This run uses the IHP SG13G2 PDK with a modified .lib file. The gates' delay, capacitance and power values were changed, so the results differ from those of the original IHP SG13G2. The other PDK files (.lef, .gds, wire RC) are unchanged.

**config.mk**
```make
export PLATFORM = ihp-sg13g2
export DESIGN_NAME = mem_arbiter_flat
export DESIGN_NICKNAME = d
export VERILOG_FILES = /design/src/rtl/mem_arbiter_if.sv /design/src/rtl/mem_arbiter.sv /design/src/flat_wrapper.sv
export SDC_FILE = /design/constraint.sdc
export NUM_CORES = 1
export LEC_CHECK = 0
export BUFFER_PORTS_ARGS = -buffer_cell sg13g2_buf_2
export CAP_MARGIN = 5
export CORE_MARGIN = 22
export CORE_UTILIZATION = 26
export CTS_BUF_LIST = sg13g2_buf_4 sg13g2_buf_8 sg13g2_buf_16
export DETAILED_ROUTE_END_ITERATION = 8
export LIB_FILES = /design/modified/sg13g2_stdcell_typ_1p20V_25C.lib
export PLACE_DENSITY = 0.57
export SLEW_MARGIN = 20
export SYNTH_ARGS = -nofsm -noshare
export SYNTH_HDL_FRONTEND = slang
export SYNTH_SLANG_ARGS = --single-unit
```
**constraint.sdc**
```tcl
create_clock -name clk_i -period 3.5 [get_ports clk_i]
set_input_delay 0.35 -clock clk_i [delete_from_list [all_inputs] [get_ports clk_i]]
set_output_delay 0.35 -clock clk_i [all_outputs]
set_load 0.02 [all_outputs]
```
**src/rtl/mem_arbiter_if.sv**
```systemverilog
// mem_arbiter_if -- bundle of every handshake and memory signal around the
// unified-memory arbiter.
//   fetch side : if_req, if_addr            -> arbiter
//                if_gnt, if_rvalid, if_rdata <- arbiter
//   data side  : d_req, d_we, d_addr, d_wdata -> arbiter
//                d_gnt, d_rvalid, d_rdata     <- arbiter
//   memory side: mem_en, mem_we, mem_addr, mem_wdata <- arbiter
//                mem_rdata                           -> arbiter
//   status     : busy <- arbiter
// Modport "master" is the arbiter's view; "slave" is the surroundings' view.
interface mem_arbiter_if #(
  parameter int ADDR_W = 32,
  parameter int DATA_W = 32
);
  logic              if_req;
  logic [ADDR_W-1:0] if_addr;
  logic              if_gnt;
  logic              if_rvalid;
  logic [DATA_W-1:0] if_rdata;

  logic              d_req;
  logic              d_we;
  logic [ADDR_W-1:0] d_addr;
  logic [DATA_W-1:0] d_wdata;
  logic              d_gnt;
  logic              d_rvalid;
  logic [DATA_W-1:0] d_rdata;

  logic              mem_en;
  logic              mem_we;
  logic [ADDR_W-1:0] mem_addr;
  logic [DATA_W-1:0] mem_wdata;
  logic [DATA_W-1:0] mem_rdata;

  logic              busy;

  modport master (
    input  if_req, if_addr, d_req, d_we, d_addr, d_wdata, mem_rdata,
    output if_gnt, if_rvalid, if_rdata, d_gnt, d_rvalid, d_rdata,
           mem_en, mem_we, mem_addr, mem_wdata, busy
  );

  modport slave (
    output if_req, if_addr, d_req, d_we, d_addr, d_wdata, mem_rdata,
    input  if_gnt, if_rvalid, if_rdata, d_gnt, d_rvalid, d_rdata,
           mem_en, mem_we, mem_addr, mem_wdata, busy
  );
endinterface

```
**src/rtl/mem_arbiter.sv**
```systemverilog
// mem_arbiter -- shares one single-port memory between instruction fetch and
// load/store. One transaction at a time: IDLE picks a winner, ISSUE strobes
// the memory for one cycle, WAIT counts down the fixed read latency and
// returns the word with a one-cycle rvalid pulse.
// Data beats fetch, except that after STARVE_MAX consecutive fetch losses
// the next contested decision goes to fetch.
// Ports:
//   clk_i : clock, all state changes on the rising edge
//   rst_i : synchronous active-high reset
//   bus   : mem_arbiter_if.master (requesters, memory, busy)
module mem_arbiter #(
  parameter int ADDR_W     = 32,
  parameter int DATA_W     = 32,
  parameter int MEM_LAT    = 2,
  parameter int STARVE_MAX = 4
) (
  input  logic          clk_i,
  input  logic          rst_i,
  mem_arbiter_if.master bus
);

  localparam int LAT_W = $clog2(MEM_LAT + 1);
  localparam int STV_W = $clog2(STARVE_MAX + 1);
  localparam logic [LAT_W-1:0] LAT_LOAD    = LAT_W'(MEM_LAT);
  localparam logic [LAT_W-1:0] LAT_ONE     = LAT_W'(1);
  localparam logic [STV_W-1:0] STARVE_FULL = STV_W'(STARVE_MAX);
  localparam logic [STV_W-1:0] STARVE_ONE  = STV_W'(1);

  typedef enum logic [1:0] {
    ST_IDLE  = 2'd0,
    ST_ISSUE = 2'd1,
    ST_WAIT  = 2'd2
  } state_e;

  state_e            state_q;
  logic [LAT_W-1:0]  lat_q;
  logic [STV_W-1:0]  starve_q;
  logic              sel_data_q;  // winner of the transaction in flight
  logic              we_q;        // in-flight transaction is a store
  logic              if_gnt_q, d_gnt_q, if_rvalid_q, d_rvalid_q;
  logic [DATA_W-1:0] if_rdata_q, d_rdata_q;
  logic              mem_en_q, mem_we_q, busy_q;
  logic [ADDR_W-1:0] mem_addr_q;
  logic [DATA_W-1:0] mem_wdata_q;

  logic              data_wins_s;
  logic [STV_W-1:0]  starve_d;

  // Winner selection and starvation-counter next value for an IDLE decision.
  always_comb begin
    data_wins_s = 1'b0;
    starve_d    = starve_q;
    if (bus.d_req && !(bus.if_req && (starve_q == STARVE_FULL))) begin
      data_wins_s = 1'b1;
    end else begin
      data_wins_s = 1'b0;
    end
    // Only a fetch that actually lost counts; anything else restarts the run.
    if (data_wins_s && bus.if_req) begin
      if (starve_q == STARVE_FULL) begin
        starve_d = starve_q;
      end else begin
        starve_d = starve_q + STARVE_ONE;
      end
    end else begin
      starve_d = {STV_W{1'b0}};
    end
  end

  // Transaction FSM with all outputs registered.
  always_ff @(posedge clk_i) begin
    if (rst_i) begin
      state_q     <= ST_IDLE;
      lat_q       <= {LAT_W{1'b0}};
      starve_q    <= {STV_W{1'b0}};
      sel_data_q  <= 1'b0;
      we_q        <= 1'b0;
      if_gnt_q    <= 1'b0;
      d_gnt_q     <= 1'b0;
      if_rvalid_q <= 1'b0;
      d_rvalid_q  <= 1'b0;
      if_rdata_q  <= {DATA_W{1'b0}};
      d_rdata_q   <= {DATA_W{1'b0}};
      mem_en_q    <= 1'b0;
      mem_we_q    <= 1'b0;
      mem_addr_q  <= {ADDR_W{1'b0}};
      mem_wdata_q <= {DATA_W{1'b0}};
      busy_q      <= 1'b0;
    end else begin
      case (state_q)
        ST_IDLE: begin
          if_rvalid_q <= 1'b0;
          d_rvalid_q  <= 1'b0;
          starve_q    <= starve_d;
          if (bus.if_req || bus.d_req) begin
            // Command and grant are loaded now so they appear during ISSUE.
            sel_data_q  <= data_wins_s;
            we_q        <= data_wins_s & bus.d_we;
            mem_en_q    <= 1'b1;
            mem_we_q    <= data_wins_s & bus.d_we;
            mem_addr_q  <= data_wins_s ? bus.d_addr : bus.if_addr;
            mem_wdata_q <= data_wins_s ? bus.d_wdata : {DATA_W{1'b0}};
            d_gnt_q     <= data_wins_s;
            if_gnt_q    <= ~data_wins_s;
            busy_q      <= 1'b1;
            state_q     <= ST_ISSUE;
          end else begin
            state_q <= ST_IDLE;
          end
        end
        ST_ISSUE: begin
          if_gnt_q <= 1'b0;
          d_gnt_q  <= 1'b0;
          mem_en_q <= 1'b0;
          mem_we_q <= 1'b0;
          lat_q    <= LAT_LOAD;
          state_q  <= ST_WAIT;
        end
        ST_WAIT: begin
          lat_q <= lat_q - LAT_ONE;
          // lat_q reaches 1 in the cycle mem_rdata is valid.
          if (lat_q == LAT_ONE) begin
            if (!we_q) begin
              if (sel_data_q) begin
                d_rdata_q <= bus.mem_rdata;
              end else begin
                if_rdata_q <= bus.mem_rdata;
              end
            end
            d_rvalid_q  <= sel_data_q;
            if_rvalid_q <= ~sel_data_q;
            busy_q      <= 1'b0;
            state_q     <= ST_IDLE;
          end else begin
            state_q <= ST_WAIT;
          end
        end
        default: begin
          if_gnt_q    <= 1'b0;
          d_gnt_q     <= 1'b0;
          if_rvalid_q <= 1'b0;
          d_rvalid_q  <= 1'b0;
          mem_en_q    <= 1'b0;
          mem_we_q    <= 1'b0;
          busy_q      <= 1'b0;
          state_q     <= ST_IDLE;
        end
      endcase
    end
  end

  assign bus.if_gnt    = if_gnt_q;
  assign bus.d_gnt     = d_gnt_q;
  assign bus.if_rvalid = if_rvalid_q;
  assign bus.d_rvalid  = d_rvalid_q;
  assign bus.if_rdata  = if_rdata_q;
  assign bus.d_rdata   = d_rdata_q;
  assign bus.mem_en    = mem_en_q;
  assign bus.mem_we    = mem_we_q;
  assign bus.mem_addr  = mem_addr_q;
  assign bus.mem_wdata = mem_wdata_q;
  assign bus.busy      = busy_q;

endmodule
```
**src/flat_wrapper.sv**
```systemverilog
// flat-port wrapper written by rule: the top's interface ports become plain ports
module mem_arbiter_flat 
#(
  parameter int ADDR_W     = 32,
  parameter int DATA_W     = 32,
  parameter int MEM_LAT    = 2,
  parameter int STARVE_MAX = 4
)
  (clk_i, rst_i, bus_if_req, bus_if_addr, bus_d_req, bus_d_we, bus_d_addr, bus_d_wdata, bus_mem_rdata, bus_if_gnt, bus_if_rvalid, bus_if_rdata, bus_d_gnt, bus_d_rvalid, bus_d_rdata, bus_mem_en, bus_mem_we, bus_mem_addr, bus_mem_wdata, bus_busy);
  mem_arbiter_if #(.ADDR_W(ADDR_W), .DATA_W(DATA_W)) bus_i ();
  input  logic clk_i;
  input  logic rst_i;
  input wire logic [$bits(bus_i.if_req)-1:0] bus_if_req;
  input wire logic [$bits(bus_i.if_addr)-1:0] bus_if_addr;
  input wire logic [$bits(bus_i.d_req)-1:0] bus_d_req;
  input wire logic [$bits(bus_i.d_we)-1:0] bus_d_we;
  input wire logic [$bits(bus_i.d_addr)-1:0] bus_d_addr;
  input wire logic [$bits(bus_i.d_wdata)-1:0] bus_d_wdata;
  input wire logic [$bits(bus_i.mem_rdata)-1:0] bus_mem_rdata;
  output wire logic [$bits(bus_i.if_gnt)-1:0] bus_if_gnt;
  output wire logic [$bits(bus_i.if_rvalid)-1:0] bus_if_rvalid;
  output wire logic [$bits(bus_i.if_rdata)-1:0] bus_if_rdata;
  output wire logic [$bits(bus_i.d_gnt)-1:0] bus_d_gnt;
  output wire logic [$bits(bus_i.d_rvalid)-1:0] bus_d_rvalid;
  output wire logic [$bits(bus_i.d_rdata)-1:0] bus_d_rdata;
  output wire logic [$bits(bus_i.mem_en)-1:0] bus_mem_en;
  output wire logic [$bits(bus_i.mem_we)-1:0] bus_mem_we;
  output wire logic [$bits(bus_i.mem_addr)-1:0] bus_mem_addr;
  output wire logic [$bits(bus_i.mem_wdata)-1:0] bus_mem_wdata;
  output wire logic [$bits(bus_i.busy)-1:0] bus_busy;
  assign bus_i.if_req = bus_if_req;
  assign bus_i.if_addr = bus_if_addr;
  assign bus_i.d_req = bus_d_req;
  assign bus_i.d_we = bus_d_we;
  assign bus_i.d_addr = bus_d_addr;
  assign bus_i.d_wdata = bus_d_wdata;
  assign bus_i.mem_rdata = bus_mem_rdata;
  assign bus_if_gnt = bus_i.if_gnt;
  assign bus_if_rvalid = bus_i.if_rvalid;
  assign bus_if_rdata = bus_i.if_rdata;
  assign bus_d_gnt = bus_i.d_gnt;
  assign bus_d_rvalid = bus_i.d_rvalid;
  assign bus_d_rdata = bus_i.d_rdata;
  assign bus_mem_en = bus_i.mem_en;
  assign bus_mem_we = bus_i.mem_we;
  assign bus_mem_addr = bus_i.mem_addr;
  assign bus_mem_wdata = bus_i.mem_wdata;
  assign bus_busy = bus_i.busy;
  mem_arbiter #(.ADDR_W(ADDR_W), .DATA_W(DATA_W), .MEM_LAT(MEM_LAT), .STARVE_MAX(STARVE_MAX)) u_core (.clk_i(clk_i), .rst_i(rst_i), .bus(bus_i));
endmodule
```
**ihp-sg13g2_excerpts/config.mk**
```make
# Excerpt of ihp-sg13g2/config.mk
# A value set with ?= is a default, which the design's own settings replace.
export DONT_USE_CELLS += \
sg13g2_lgcp_1 \
sg13g2_sighold \
sg13g2_slgcp_1 \
sg13g2_dfrbp_2
export IO_PLACER_V ?= Metal2
export IO_PLACER_H ?= Metal3
export MIN_ROUTING_LAYER    ?= Metal2
export MAX_ROUTING_LAYER    ?= Metal5
```
**ihp-sg13g2_excerpts/tech.lef**
```lef
# Excerpt of ihp-sg13g2/lef/sg13g2_tech.lef
LAYER Metal1
  TYPE ROUTING ;
  DIRECTION HORIZONTAL ;
  PITCH 0.42 ;
  WIDTH 0.16 ;
END Metal1
LAYER Metal2
  TYPE ROUTING ;
  DIRECTION VERTICAL ;
  PITCH 0.48 ;
  WIDTH 0.20 ;
END Metal2
LAYER Metal3
  TYPE ROUTING ;
  DIRECTION HORIZONTAL ;
  PITCH 0.42 ;
  WIDTH 0.20 ;
END Metal3
LAYER Metal4
  TYPE ROUTING ;
  DIRECTION VERTICAL ;
  PITCH 0.48 ;
  WIDTH 0.20 ;
END Metal4
LAYER Metal5
  TYPE ROUTING ;
  DIRECTION HORIZONTAL ;
  PITCH 0.42 ;
  WIDTH 0.20 ;
END Metal5
# Excerpt of ihp-sg13g2/lef/sg13g2_stdcell.lef
SITE CoreSite
  CLASS CORE ;
  SIZE 0.48 BY 3.78 ;
END CoreSite
```
**ihp-sg13g2_excerpts/setRC.tcl**
```tcl
# Excerpt of ihp-sg13g2/setRC.tcl
# Resistance in kohm and capacitance in pF, per um of wire. Final timing uses extracted values instead.
set_layer_rc -layer Metal2 -resistance 2.53519E-03 -capacitance 1.69121E-04
set_layer_rc -layer Metal3 -resistance 1.54329E-03 -capacitance 1.82832E-04
set_layer_rc -layer Metal4 -resistance 6.31424E-04 -capacitance 1.66454E-04
set_layer_rc -layer Metal5 -resistance 6.84051E-04 -capacitance 8.57431E-05
set_wire_rc -signal -resistance 2.07259E-03 -capacitance 1.73072E-04
set_wire_rc -clock -resistance 2.48603E-03 -capacitance 1.44812E-04
```
**ihp-sg13g2_excerpts/modified/cells.lib**
```liberty
/* Modified .lib (not the original IHP SG13G2 values) */
/* Excerpt of the modified library that the flow read. It holds, for a selection of cell families,
   the type with the most total area after synthesis of run 1. Some cells of the worst setup path
   after synthesis of run 1 are included. Some of that path's arcs have their delay table, with only
   the index points near the path's slews and loads. The other tables are samples, cut to their
   first index points. Other cells, attributes and tables are omitted. */
/* /design/modified/sg13g2_stdcell_typ_1p20V_25C.lib (modified) */
library (sg13g2_stdcell_typ_1p20V_25C) {
  delay_model : table_lookup;
  capacitive_load_unit (1,pf);
  leakage_power_unit : "1pW";
  time_unit : "1ns";
  voltage_unit : "1V";
  nom_voltage : 1.2;
  power_lut_template (POWER_7x7ds1) {
    variable_1 : input_transition_time;
    variable_2 : total_output_net_capacitance;
  }
  lu_table_template (TIMING_DELAY_7x7ds1) {
    variable_1 : input_net_transition;
    variable_2 : total_output_net_capacitance;
  }
  power_lut_template (passive_POWER_7x1ds1) {
    variable_1 : input_transition_time;
  }
  cell (sg13g2_a21oi_2) {
    area : 14.5152;
    cell_leakage_power : 164.841;
    pin (Y) {
      direction : "output";
      function : "!((A1*A2)+B1)";
      timing () {
        related_pin : "A1";
        timing_sense : negative_unate;
        timing_type : combinational;
        cell_rise (TIMING_DELAY_7x7ds1) {
          index_1 ("0.0186, 0.0966");
          index_2 ("0.001, 0.0468");
          values ( \
            "0.0610456, 0.255284", \
            "0.096236, 0.301577" \
          );
        }
      }
      internal_power () {
        related_pin : "B1";
        rise_power (POWER_7x7ds1) {
          index_1 ("0.0186, 0.0966, 0.174");
          index_2 ("0.001, 0.0468, 0.078");
          values ( \
            "0.00431505, 0.00530775, 0.00522684", \
            "0.00430171, 0.00487837, 0.00482695", \
            "0.00475726, 0.00464051, 0.0047836" \
          );
        }
      }
    }
    pin (A1) {
      direction : "input";
      capacitance : 0.00616182;
    }
    pin (A2) {
      direction : "input";
      capacitance : 0.0064451;
    }
    pin (B1) {
      direction : "input";
      capacitance : 0.00597852;
    }
  }
  cell (sg13g2_and3_1) {
    area : 12.7008;
    cell_leakage_power : 80.6641;
    pin (X) {
      direction : "output";
      function : "(A*B*C)";
      timing () {
        related_pin : "A";
        timing_sense : positive_unate;
        timing_type : combinational;
        cell_rise (TIMING_DELAY_7x7ds1) {
          index_1 ("0.0186, 0.0966");
          index_2 ("0.001, 0.0234, 0.039");
          values ( \
            "0.100688, 0.185369, 0.234608", \
            "0.136304, 0.221556, 0.271117" \
          );
        }
      }
    }
    pin (A) {
      direction : "input";
      capacitance : 0.00286536;
    }
    pin (B) {
      direction : "input";
      capacitance : 0.00284128;
    }
    pin (C) {
      direction : "input";
      capacitance : 0.0028504;
    }
  }
  cell (sg13g2_buf_1) {
    area : 7.2576;
    cell_leakage_power : 59.5712;
    pin (X) {
      direction : "output";
      function : "A";
    }
    pin (A) {
      direction : "input";
      capacitance : 0.00262553;
    }
  }
  cell (sg13g2_buf_8) {
    area : 23.5872;
    pin (X) {
      direction : "output";
      function : "A";
      timing () {
        related_pin : "A";
        timing_sense : positive_unate;
        timing_type : combinational;
        cell_fall (TIMING_DELAY_7x7ds1) {
          index_1 ("0.0186, 0.0966");
          index_2 ("0.001, 0.1872");
          values ( \
            "0.0876267, 0.178732", \
            "0.139275, 0.232062" \
          );
        }
      }
    }
    pin (A) {
      direction : "input";
      capacitance : 0.0099363;
    }
  }
  cell (sg13g2_dfrbpq_1) {
    area : 48.9888;
    cell_leakage_power : 275.679;
    pin (Q) {
      direction : "output";
      function : "IQ";
      timing () {
        related_pin : "CLK";
        timing_sense : non_unate;
        timing_type : rising_edge;
        cell_fall (TIMING_DELAY_7x7ds1) {
          index_1 ("0.0186, 0.0966");
          index_2 ("0.001, 0.0234");
          values ( \
            "0.174342, 0.236303", \
            "0.21684, 0.278944" \
          );
        }
      }
    }
    pin (CLK) {
      direction : "input";
      capacitance : 0.00315744;
      internal_power () {
        rise_power (passive_POWER_7x1ds1) {
          index_1 ("0.0186, 0.0966, 0.174");
          values ( \
            "0.0134771, 0.0130058, 0.013038" \
          );
        }
      }
    }
    pin (D) {
      direction : "input";
      capacitance : 0.00161837;
    }
    pin (RESET_B) {
      direction : "input";
      capacitance : 0.00579879;
    }
    ff (IQ,IQN) {
      clear : "RESET_B'";
      clocked_on : "CLK";
      next_state : "D";
    }
  }
  cell (sg13g2_inv_1) {
    area : 5.4432;
    cell_leakage_power : 33.3917;
    pin (Y) {
      direction : "output";
      function : "!(A)";
      timing () {
        related_pin : "A";
        timing_sense : negative_unate;
        timing_type : combinational;
        cell_rise (TIMING_DELAY_7x7ds1) {
          index_1 ("0.0186, 0.0966, 0.174");
          index_2 ("0.001, 0.0234");
          values ( \
            "0.0363995, 0.150268", \
            "0.0705051, 0.225461", \
            "0.087543, 0.285023" \
          );
        }
      }
    }
    pin (A) {
      direction : "input";
      capacitance : 0.00344094;
    }
  }
  cell (sg13g2_nand2_1) {
    area : 7.2576;
    cell_leakage_power : 85.3079;
    pin (Y) {
      direction : "output";
      function : "!(A*B)";
      internal_power () {
        related_pin : "B";
        rise_power (POWER_7x7ds1) {
          index_1 ("0.0186, 0.0966");
          index_2 ("0.001, 0.0234");
          values ( \
            "0.00241687, 0.00259967", \
            "0.00222786, 0.00243101" \
          );
        }
      }
    }
    pin (A) {
      direction : "input";
      capacitance : 0.00363627;
    }
    pin (B) {
      direction : "input";
      capacitance : 0.00375243;
    }
  }
  cell (sg13g2_nand2b_2) {
    area : 14.5152;
    pin (Y) {
      direction : "output";
      function : "!(!A_N*B)";
      timing () {
        related_pin : "A_N";
        timing_sense : positive_unate;
        timing_type : combinational;
        cell_fall (TIMING_DELAY_7x7ds1) {
          index_1 ("0.0186, 0.0966, 0.174");
          index_2 ("0.001, 0.0468");
          values ( \
            "0.112846, 0.252232", \
            "0.163999, 0.303686", \
            "0.199042, 0.340448" \
          );
        }
      }
    }
    pin (A_N) {
      direction : "input";
      capacitance : 0.0027716;
    }
    pin (B) {
      direction : "input";
      capacitance : 0.00707573;
    }
  }
  cell (sg13g2_nor2_1) {
    area : 7.2576;
    cell_leakage_power : 43.9495;
    pin (Y) {
      direction : "output";
      function : "!(A+B)";
    }
    pin (A) {
      direction : "input";
      capacitance : 0.00297987;
    }
    pin (B) {
      direction : "input";
      capacitance : 0.00286068;
    }
  }
  cell (sg13g2_nor4_2) {
    area : 21.7728;
    pin (Y) {
      direction : "output";
      function : "!(A+B+C+D)";
      timing () {
        related_pin : "C";
        timing_sense : negative_unate;
        timing_type : combinational;
        cell_rise (TIMING_DELAY_7x7ds1) {
          index_1 ("0.0186, 0.0966");
          index_2 ("0.001, 0.0468");
          values ( \
            "0.150958, 0.604735", \
            "0.190022, 0.647838" \
          );
        }
      }
    }
    pin (A) {
      direction : "input";
      capacitance : 0.0056437;
    }
    pin (B) {
      direction : "input";
      capacitance : 0.00560282;
    }
    pin (C) {
      direction : "input";
      capacitance : 0.00555862;
    }
    pin (D) {
      direction : "input";
      capacitance : 0.00542329;
    }
  }
  cell (sg13g2_o21ai_1) {
    area : 9.072;
    cell_leakage_power : 93.7136;
    pin (Y) {
      direction : "output";
      function : "!((A1+A2)*B1)";
      timing () {
        related_pin : "A1";
        timing_sense : negative_unate;
        timing_type : combinational;
        cell_rise (TIMING_DELAY_7x7ds1) {
          index_1 ("0.0186, 0.0966, 0.174");
          index_2 ("0.001, 0.0234");
          values ( \
            "0.120983, 0.404765", \
            "0.17258, 0.463418", \
            "0.20613, 0.513615" \
          );
        }
      }
    }
    pin (A1) {
      direction : "input";
      capacitance : 0.00461902;
    }
    pin (A2) {
      direction : "input";
      capacitance : 0.00457662;
    }
    pin (B1) {
      direction : "input";
      capacitance : 0.00439719;
    }
  }
  cell (sg13g2_or4_1) {
    area : 14.5152;
    cell_leakage_power : 96.805;
    pin (X) {
      direction : "output";
      function : "(A+B+C+D)";
      timing () {
        related_pin : "A";
        timing_sense : positive_unate;
        timing_type : combinational;
        cell_rise (TIMING_DELAY_7x7ds1) {
          index_1 ("0.0186, 0.0966");
          index_2 ("0.001, 0.0234, 0.039");
          values ( \
            "0.0952455, 0.193439, 0.25574", \
            "0.155988, 0.253966, 0.316288" \
          );
        }
      }
    }
    pin (A) {
      direction : "input";
      capacitance : 0.00367475;
    }
    pin (B) {
      direction : "input";
      capacitance : 0.00354595;
    }
    pin (C) {
      direction : "input";
      capacitance : 0.00349943;
    }
    pin (D) {
      direction : "input";
      capacitance : 0.00338285;
    }
  }
  cell (sg13g2_tiehi) {
    area : 7.2576;
    cell_leakage_power : 62.1307;
    pin (L_HI) {
      direction : "output";
      function : "1";
    }
  }
  cell (sg13g2_xor2_1) {
    area : 14.5152;
    cell_leakage_power : 129.372;
    pin (X) {
      direction : "output";
      function : "(A^B)";
      timing () {
        related_pin : "A";
        timing_sense : non_unate;
        timing_type : combinational;
        cell_rise (TIMING_DELAY_7x7ds1) {
          index_1 ("0.0186, 0.0966, 0.174");
          index_2 ("0.001, 0.0234, 0.039");
          values ( \
            "0.102771, 0.333667, 0.491808", \
            "0.152844, 0.391592, 0.550247", \
            "0.183487, 0.440353, 0.600336" \
          );
        }
      }
    }
    pin (A) {
      direction : "input";
      capacitance : 0.00586018;
    }
    pin (B) {
      direction : "input";
      capacitance : 0.00523832;
    }
  }
}
```
(results with the modified .lib)
## Cells and area after synthesis of run 1, for the excerpt's cell types

Cells by type:

| cell | count | area (µm²) |
|---|---|---|
| dfrbpq_1 | 144 | 7054.4 |
| a21oi_2 | 60 | 870.9 |
| nand2_1 | 109 | 791.1 |
| and3_1 | 32 | 406.4 |
| buf_1 | 51 | 370.1 |
| buf_8 | 8 | 188.7 |
| nor2_1 | 8 | 58.1 |
| nor4_2 | 2 | 43.5 |
| o21ai_1 | 4 | 36.3 |
| nand2b_2 | 2 | 29.0 |
| or4_1 | 2 | 29.0 |
| xor2_1 | 2 | 29.0 |
| inv_1 | 4 | 21.8 |
| tiehi | 1 | 7.3 |
| other types (16) | 263 | 2615.0 |
| all cells | 692 | 12550.7 |

## Cell delays on the worst setup path before layout of run 1

OpenSTA, ideal clock, no wires.

- Path kind: register to register
- Launch clock arrival: 0.0000 ns

Arc by arc:

| cell | pins | transitions | input slew (ns) | output load (pF) | arc delay (ns) |
|---|---|---|---|---|---|
| dfrbpq_1 | CLK -> Q | rise -> fall | 0.0000 | 0.0098 | 0.1884 |
| buf_8 | A -> X | fall -> fall | 0.0448 | 0.0232 | 0.1159 |
| nand2b_2 | A_N -> Y | fall -> fall | 0.0349 | 0.0098 | 0.1503 |
| buf_8 | A -> X | fall -> fall | 0.0602 | 0.0322 | 0.1306 |
| nor4_2 | C -> Y | fall -> rise | 0.0402 | 0.0381 | 0.5303 |
| buf_8 | A -> X | rise -> rise | 0.6187 | 0.0750 | 0.3265 |
| nand2_2 | B -> Y | rise -> fall | 0.0981 | 0.0062 | 0.0945 |
| a21oi_2 | A1 -> Y | fall -> rise | 0.0526 | 0.0016 | 0.0790 |

- Data arrival time: 1.6156 ns
- Data required time: 3.3399 ns
- Setup slack: 1.7243 ns

(results with the modified .lib)
==> flow_summary.ini, run 1 <==
[status]
status = complete, but fails checks
violations = max-fanout violations

[yosys]
synth_ff_type = dfrbpq_1
syn_area_mm2 = 0.0126
ys_ff_latch = 144
synth_area_leaders = dfrbpq_1 (56%), a21oi_2 (6.9%), nand2_1 (6.3%)
synth_cell_types = 30
yosysTopAreaCell = dfrbpq_1
syn-mean-instance-area_um2 = 18.1
yosys.area.top_type_share_pct = 56.2
yosysSeqAreaShare_pct = 56.2
syn_inst = 692
yosys_warnings = 1

[cts]
cts_buffers = 49
h-tree-depth = 5
cts_tree = done
cts-root-buf = buf_8
clk_pin_slew_ns = 0.04
post_cts_resized = 0
clock_sinks = 144
postCtsSetupBuffers = 0
clockBufferDepth = 3
insertion_delay_ns = 0.58

[pwr]
switching_share_pct = 19.3
power_frac_comb_pct = 8.5
ir_drop_v = 0.00537
power_uw = 5150
power.switching_uw = 992
p_int_uw = 4160
pwr-share-seq_pct = 55.6
clkPwrFrac_pct = 35.9
power.leakage_uw = 1.93
power_density_mw_per_mm2 = 280

[setup_path]
timing.rr.start = u_core.state_q[1]
r2r_setup_slack_ns = 1.01
endpoint = u_core.bus.mem_addr[22]
critPathRequiredTime_ns = 3.92
r2r-end = u_core.bus.mem_addr[22]
ff2ff_path_depth = 8
startpoint_type = register
critPathCaptureType = register
critPathArrivalTime_ns = 2.91
startpoint = u_core.state_q[1]
path_max_fanout = 8
path_class = reg -> reg

[timing]
worstMarginPinSlew_ns = 0.657
drv_fanout = 1
post-route-period-util_pct = 71.2
setup_viol = 0
maxSlewHeadroom_pct = 73.8
fin_worst_skew_ns = 0.00765
period_needed_ns = 2.49
slew_viol_final = 0
tns_ns = 0
hold_viol_final = 0
clock.fmax_ghz = 0.402
rsz0062_at_grt = false
hold-worst-slack_ns = 0.0353

[die]
core-area_mm2 = 0.0473
rows = 57
start_util_pct = 26.6
die_y_um = 264
n_tap_cell = 0
num_io_pins = 268
die_area_mm2 = 0.0695
dieWidth_um = 264

[detailed_routing]
drc = 0
postRouteWirelength_um = 34800
final_antenna_net_count = 0
num_vias = 6407
viasPerCell = 5.16
drtIter0Drc = 271
wl_per_cell_um = 28.0
drt_pass1_iterations = 4

[worst_hold_path]
hold_path.class = in -> reg
whs_path_depth = 3

[grt]
globalRoute.totalOverflow = 0
grt_max_degree = 17
grt_usage_pct = 6.49
grt_pass1_wl_um = 50600
antenna_found_initial = 0
grt_pass1_vias = 6783

[final_layout]
area_growth_syn_to_layout_pct = 46.6
antenna_cells = 0
drive_gt1_share_pct = 35.9
n_fill_cell = 3013
final_cell_mix = buf_2 (271), dfrbpq_1 (144), tiehi (144), nand2_1 (109), buf_1 (91)
layout_commonest_cell = buf_2
nets = 1361
fin_cells = 1242

[placed_design]
gp_congestion = 0.571
hpwlAfterDp_um = 27700
portBuffers = 267
dpl.cell_count = 1130

[run]
drv_cap = 0
-- cell usage after synthesis (2+ instances only) --
library cell  number
a21oi_1           77
a21oi_2           60
a22oi_1           35
and3_1            32
buf_1             51
buf_2              7
buf_8              8
dfrbpq_1         144
inv_1              4
nand2_1          109
nand2_2           60
nand2b_2           2
nand3_1           67
nor2_1             8
nor2b_1            4
nor3_1             3
nor4_2             2
o21ai_1            4
or2_2              2
or4_1              2
xor2_1             2
-- routing by layer --
layer | GRT usage, % | wire, um | vias to the layer above
Metal5 | 0 | 0 | -
Metal4 | 0 | 469 | 0
Metal3 | 10.0 | 14700 | 58
Metal2 | 16.6 | 19600 | 2912
Metal1 | - | - | 3437
-- registers in the layout, summed over array words and instances (netlist names), 2 cells and up --
register,count
u_core.bus.d_rdata,32
u_core.bus.if_rdata,32
u_core.bus.mem_addr,32
u_core.bus.mem_wdata,32
u_core.lat_q,2
u_core.starve_q,3
u_core.state_q,2
-- power by group through the flow --
stage | clock, uW | sequential (uW) | combinational, uW
floorplan | 0 | 2920 | 209
global placement | 0 | 2900 | 410
detailed placement | 0 | 2900 | 409
CTS | 1890 | 2860 | 426
global route | 1980 | 2870 | 481
finish | 1850 | 2860 | 437
-- cell families after synthesis --
logic type	Yosys count	synth area share, %
other cells	1	0.0578
buf+inv	71	5.49
compound gates	178	16.0
simple gates	295	21.9
flops	144	56.2
xor+xnor	3	0.347
-- worst max-delay path: stages, from the launching register on --
cell,delay [ns]
dfrbpq_1,0.27
nor2_1,0.50
buf_1,0.37
buf_1,0.25
buf_1,0.24
buf_1,0.27
and3_1,0.19
a22oi_1,0.08
a21oi_1,0.14
-- repair_timing --
action	CTS	global route
hold endpoints to repair	27	28
hold buffers	26	21
setup endpoints to repair	0	0
-- per-stage QoR --
step	cell area, um^2	utilization, %	worst slack (ns)
after floorplan	13600	-	1.72
after global placement	16000	33.9	1.05
after detailed placement	16000	33.9	1.02
after CTS	18100	38.2	1.01
after global routing	18400	38.9	0.729
final	18400	38.9	1.01
-- how the worst min path moves through the flow --
stage | start | to | slack (ns)
5_1_grt | bus_mem_rdata[12] | u_core.bus.d_rdata[12] | 0.001
2_1_floorplan | u_core.sel_data_q | u_core.sel_data_q | 0.41
6_report | bus_d_addr[31] | u_core.bus.mem_addr[31] | 0.04
3_5_place_dp | u_core.bus.mem_wdata[30] | u_core.bus.mem_wdata[30] | 0.37
4_1_cts | bus_mem_rdata[6] | u_core.bus.d_rdata[6] | 0.00005
3_3_place_gp | u_core.bus.mem_wdata[11] | u_core.bus.mem_wdata[11] | 0.36
-- area by class of cell --
type	count	area [um^2]	area share, %
clock inverter	16	87.1	0.473
multi-input combinational	476	4800	26.1
tie	144	1050	5.68
clock buffer	49	1500	8.17
timing repair buffer	409	3890	21.1
sequential	144	7050	38.3
inverter	4	21.8	0.118
No activity file was read; power rests on OpenSTA's default activity.
==> run 2, diff against run 1 <==
PLACE_DENSITY = 0.58   (was 0.57)
clock period = 2.02 ns   (was 3.5 ns; I/O delays follow)
(results with the modified .lib)
==> run 2 against run 1 <==
Net effect:
- the run still ends with max-fanout violations unresolved
- total power increased by 76%
- via count increased by 7.4%
- utilization grew 3.2 points
- critical path type unchanged
- highest routed layer unchanged
==> flow_summary.ini, run 2 (synthesis gave the netlist of run 1 again) <==
[setup_path]
critPathCaptureType = register
slowest_delay_ns = 0.36
critPathRequiredTime_ns = 2.44
path_max_fanout = 8
path_class = reg -> reg
startpoint_type = register
crit_slowest_cell = nor4_2
critPathArrivalTime_ns = 2.25
crit_chain = nand2b_2, nor4_2, buf_8, buf_2, nand2_2, a21oi_2

[detailed_routing]
drt-metal2-wl_um = 21000
dr_wl_metal3_um = 15400
viasPerCell = 5.19
final_antenna_net_count = 0
num_vias = 6878
wl_metal4_um = 438
postRouteWirelength_um = 36800
drtIter0Drc = 270
wl_per_cell_um = 27.8
drc = 0
drt_pass1_iterations = 4

[timing]
maxSlewHeadroom_pct = 84.4
worstMarginPinSlew_ns = 0.390
drv_fanout = 1
setup_ws_ns = 0.191
slew_viol_final = 0
period_needed_ns = 1.83
clock.fmax_ghz = 0.547
tns_ns = 0
post-route-period-util_pct = 90.6
hold_viol_final = 0
fin_worst_skew_ns = 0.00646
setup_viol = 0
hold-worst-slack_ns = 0.0387

[final_layout]
layout_commonest_cell = buf_2
utilization_pct = 42.2
final_cell_area_mm2 = 0.0199
final_cell_mix = buf_2 (285), dfrbpq_1 (144), tiehi (144), dlygate4sd3_1 (116), nand2_1 (109)
area_growth_syn_to_layout_pct = 58.8
antenna_cells = 0
drive_gt1_share_pct = 36.4
nets = 1443

[cts]
cts-root-buf = buf_8
clk_pin_slew_ns = 0.04
clock_sinks = 144
insertion_delay_ns = 0.58
clockBufferDepth = 3
postCtsSetupBuffers = 0
h-tree-depth = 5
cts_buffers = 49
cts_tree = done

[die]
die_area_mm2 = 0.0695
die_y_um = 264
n_tap_cell = 0
dieWidth_um = 264
start_util_pct = 26.6
rows = 57
num_io_pins = 268
core-area_mm2 = 0.0473

[run]
drv_cap = 0

[placed_design]
gp_congestion = 0.571
hpwlAfterDp_um = 28100
dp_slack_ns = 0.0674
place_area_mm2 = 0.0164
portBuffers = 267

[worst_hold_path]
hold_path.class = in -> reg

[status]
violations = max-fanout violations
status = complete, but fails checks

[pwr]
ir_drop_v = 0.0101
power_density_mw_per_mm2 = 456
power.leakage_uw = 1.85

[grt]
grt_pass1_wl_um = 54400
globalRoute.totalOverflow = 0
antenna_found_initial = 0
grt_max_degree = 17
grt_pass1_vias = 7445
grt_usage_pct = 6.88
## run 2: report_power, final
group	internal [uW]	switching, uW
logic	401	506
clock network	2010	1200
registers	4900	57.6
total	7310	1770
## run 2: per-layer routing
layer	share of wire [%]	track usage, %
Metal4	1.2	0
Metal5	0	0
Metal3	42	10.5
Metal2	57	17.8
## run 2: repair_timing
action,in CTS,in global routing
hold buffers,116,0
gates resized for setup,0,2
endpoints found under the hold margin,130,0
setup endpoints to repair,0,27
## run 2: path summary, 6_finish.rpt
check,from,end,slack (ns),cells after the start
worst max-delay path,u_core.state_q[1],u_core.bus.if_rdata[12],0.19,6
worst min-delay path,bus_if_addr[26],u_core.bus.mem_addr[26],0.04,4
worst max register to register,u_core.state_q[1],u_core.bus.if_rdata[12],0.19,6
worst min register to register,u_core.bus.mem_wdata[14],u_core.bus.mem_wdata[14],0.38,2
## run 2: stage by stage
stage / total power [uW] / cells
floorplan: 5430 / 835
global placement: 5790 / 1143
CTS: 9150 / 1324
finish: 9080 / 1324
global route: 9380 / 1324
detailed placement: 5790 / 1143
## run 2: layout make-up
cell class | instances | area (um^2)
clock inverter | 16 | 87.1
fill | 2866 | 27300
inverter | 4 | 21.8
timing repair buffer | 491 | 5410
sequential | 144 | 7050
tie | 144 | 1050
clock buffer | 49 | 1500
multi-input combinational | 476 | 4800
## run 2: critical path: cells and delay by family, from the launching register on
| family | cells | cell delay (ns) |
|---|---|---|
| AND/OR/NAND/NOR | 3 | 0.74 |
| flip-flops | 1 | 0.31 |
| AO/OA/AOI/OAI | 1 | 0.11 |
| buffers and inverters | 2 | 0.51 |
==> run 3, diff against run 2 <==
CORE_UTILIZATION = 46   (was 26)
PLACE_DENSITY = 0.88   (was 0.58)
(results with the modified .lib)
==> run 3 against run 2 <==
Net effect:
- sequential power hardly changed
- non-clock buffer count is 22 lower
- design area is 2.6% lower
- first-iteration DRC count is 110% higher
- cell count is 1.7% lower
- register-to-register slack worse by 0.07 ns
- largest power group unchanged
- the run still ends with max-fanout violations unresolved
- die area is 37% lower
==> flow_summary.ini, run 3 (synthesis gave the netlist of run 1 again) <==
[status]
status = complete, but fails checks
violations = max-fanout violations

[cts]
clock_sinks = 144
postCtsSetupBuffers = 0
insertion_delay_ns = 0.58
clockBufferDepth = 3
h-tree-depth = 5
cts_buffers = 49
clk_pin_slew_ns = 0.04
cts_tree = done
cts-root-buf = buf_8

[placed_design]
dpl.cell_count = 1136
hpwlAfterDp_um = 26300
portBuffers = 267
gp_congestion = 0.602
place_area_mm2 = 0.0162

[timing]
drv_fanout = 1
setup_viol = 0
clock.fmax_ghz = 0.527
post-route-period-util_pct = 94.0
slew_viol_final = 0
worstMarginPinSlew_ns = 0.377
tns_ns = 0
maxSlewHeadroom_pct = 85.0
fin_worst_skew_ns = 0.00646
rsz0062_at_grt = false
period_needed_ns = 1.90
hold_viol_final = 0

[setup_path]
crit_chain = nor2_2, buf_2, buf_1, buf_1, and3_1, a22oi_1, a21oi_1
startpoint_type = register
path_max_fanout = 8
path_class = reg -> reg
critPathArrivalTime_ns = 2.31
worst_path_most_repeated_cell = buf_1
slowest_delay_ns = 0.29
crit_slowest_cell = dfrbpq_1
critPathRequiredTime_ns = 2.43
critPathCaptureType = register

[final_layout]
antenna_cells = 0
layout_commonest_cell = buf_2
final_cell_area_mm2 = 0.0194
final_cell_mix = buf_2 (284), dfrbpq_1 (144), tiehi (144), nand2_1 (109), dlygate4sd3_1 (101)
drive_gt1_share_pct = 35.6
area_growth_syn_to_layout_pct = 54.6
fin_cells = 1302
nets = 1421

[grt]
grt_pass1_vias = 7392
grt_usage_pct = 11.5
grt_max_degree = 17
grt_pass1_wl_um = 56800
antenna_found_initial = 0
globalRoute.totalOverflow = 0

[pwr]
power_density_mw_per_mm2 = 463
clkPwrFrac_pct = 35.2
p_int_uw = 7260
power_frac_comb_pct = 9.6
power_uw = 8990
pwr-share-seq_pct = 55.3
power.switching_uw = 1730
switching_share_pct = 19.3
power.leakage_uw = 0.560
ir_drop_v = 0.00523

[detailed_routing]
wl_per_cell_um = 29.3
postRouteWirelength_um = 38200
drc = 0
drt_pass1_iterations = 4
drtIter0Drc = 558
num_vias = 7317
viasPerCell = 5.62
final_antenna_net_count = 0

[die]
die_y_um = 209
n_tap_cell = 0
dieWidth_um = 209
core-area_mm2 = 0.0268
die_area_mm2 = 0.0438
num_io_pins = 268
rows = 43
start_util_pct = 46.9

[run]
drv_cap = 0

[worst_hold_path]
hold_path.class = in -> reg
## run 3: cell type report
type	count	area, um^2
clock buffer	49	1500
clock inverter	16	87.1
fill	1076	7360
inverter	4	21.8
multi-input combinational	476	4800
sequential	144	7050
tie	144	1050
timing repair buffer	469	4880
## run 3: timing repair
item	in CTS	in global routing
resized for setup	0	3
hold buffers	101	0
hold endpoints to repair	130	0
setup endpoints to repair	0	15
## run 3: power groups by stage
stage          sequential, uW  clock [uW]  combinational [uW]
2_1_floorplan            5070           0                 363
4_1_cts                  4960        3170                 817
3_3_place_gp             5010           0                 690
6_report                 4970        3160                 861
3_5_place_dp             5020           0                 704
5_1_grt                  4970        3330                 927
## run 3: final timing paths
kind	endpoint	cells after the start	slack (ns)	startpoint
min	u_core.bus.mem_addr[18]	4	0.04	bus_if_addr[18]
min reg2reg	u_core.bus.mem_wdata[18]	2	0.38	u_core.bus.mem_wdata[18]
max reg2reg	u_core.bus.mem_addr[0]	7	0.12	u_core.state_q[1]
max	u_core.bus.mem_addr[0]	7	0.12	u_core.state_q[1]
## run 3: stage by stage
stage	setup WS, ns	util [%]	hold WS (ns)
2_1_floorplan	0.244	-	0.339
5_1_grt	0.00822	72.5	0.00145
3_3_place_gp	0.233	60.4	0.360
4_1_cts	0.111	72.5	0.00106
3_5_place_dp	0.124	60.4	0.365
6_report	0.121	72.5	0.0351
## run 3: layer usage
layer   track usage [%]  vias up  wire length (um)
Metal5                0        -                10
Metal4             1.32        2              2880
Metal3             15.4      372             14700
Metal2             31.2     3383             20600
Metal1                -     3560                 -
## run 3: critical path, delay by kind of cell (launching register included)
kind	cells	cell delay, ns
simple gates	2	0.40
flops	1	0.29
compound gates	2	0.27
buf+inv	3	0.76
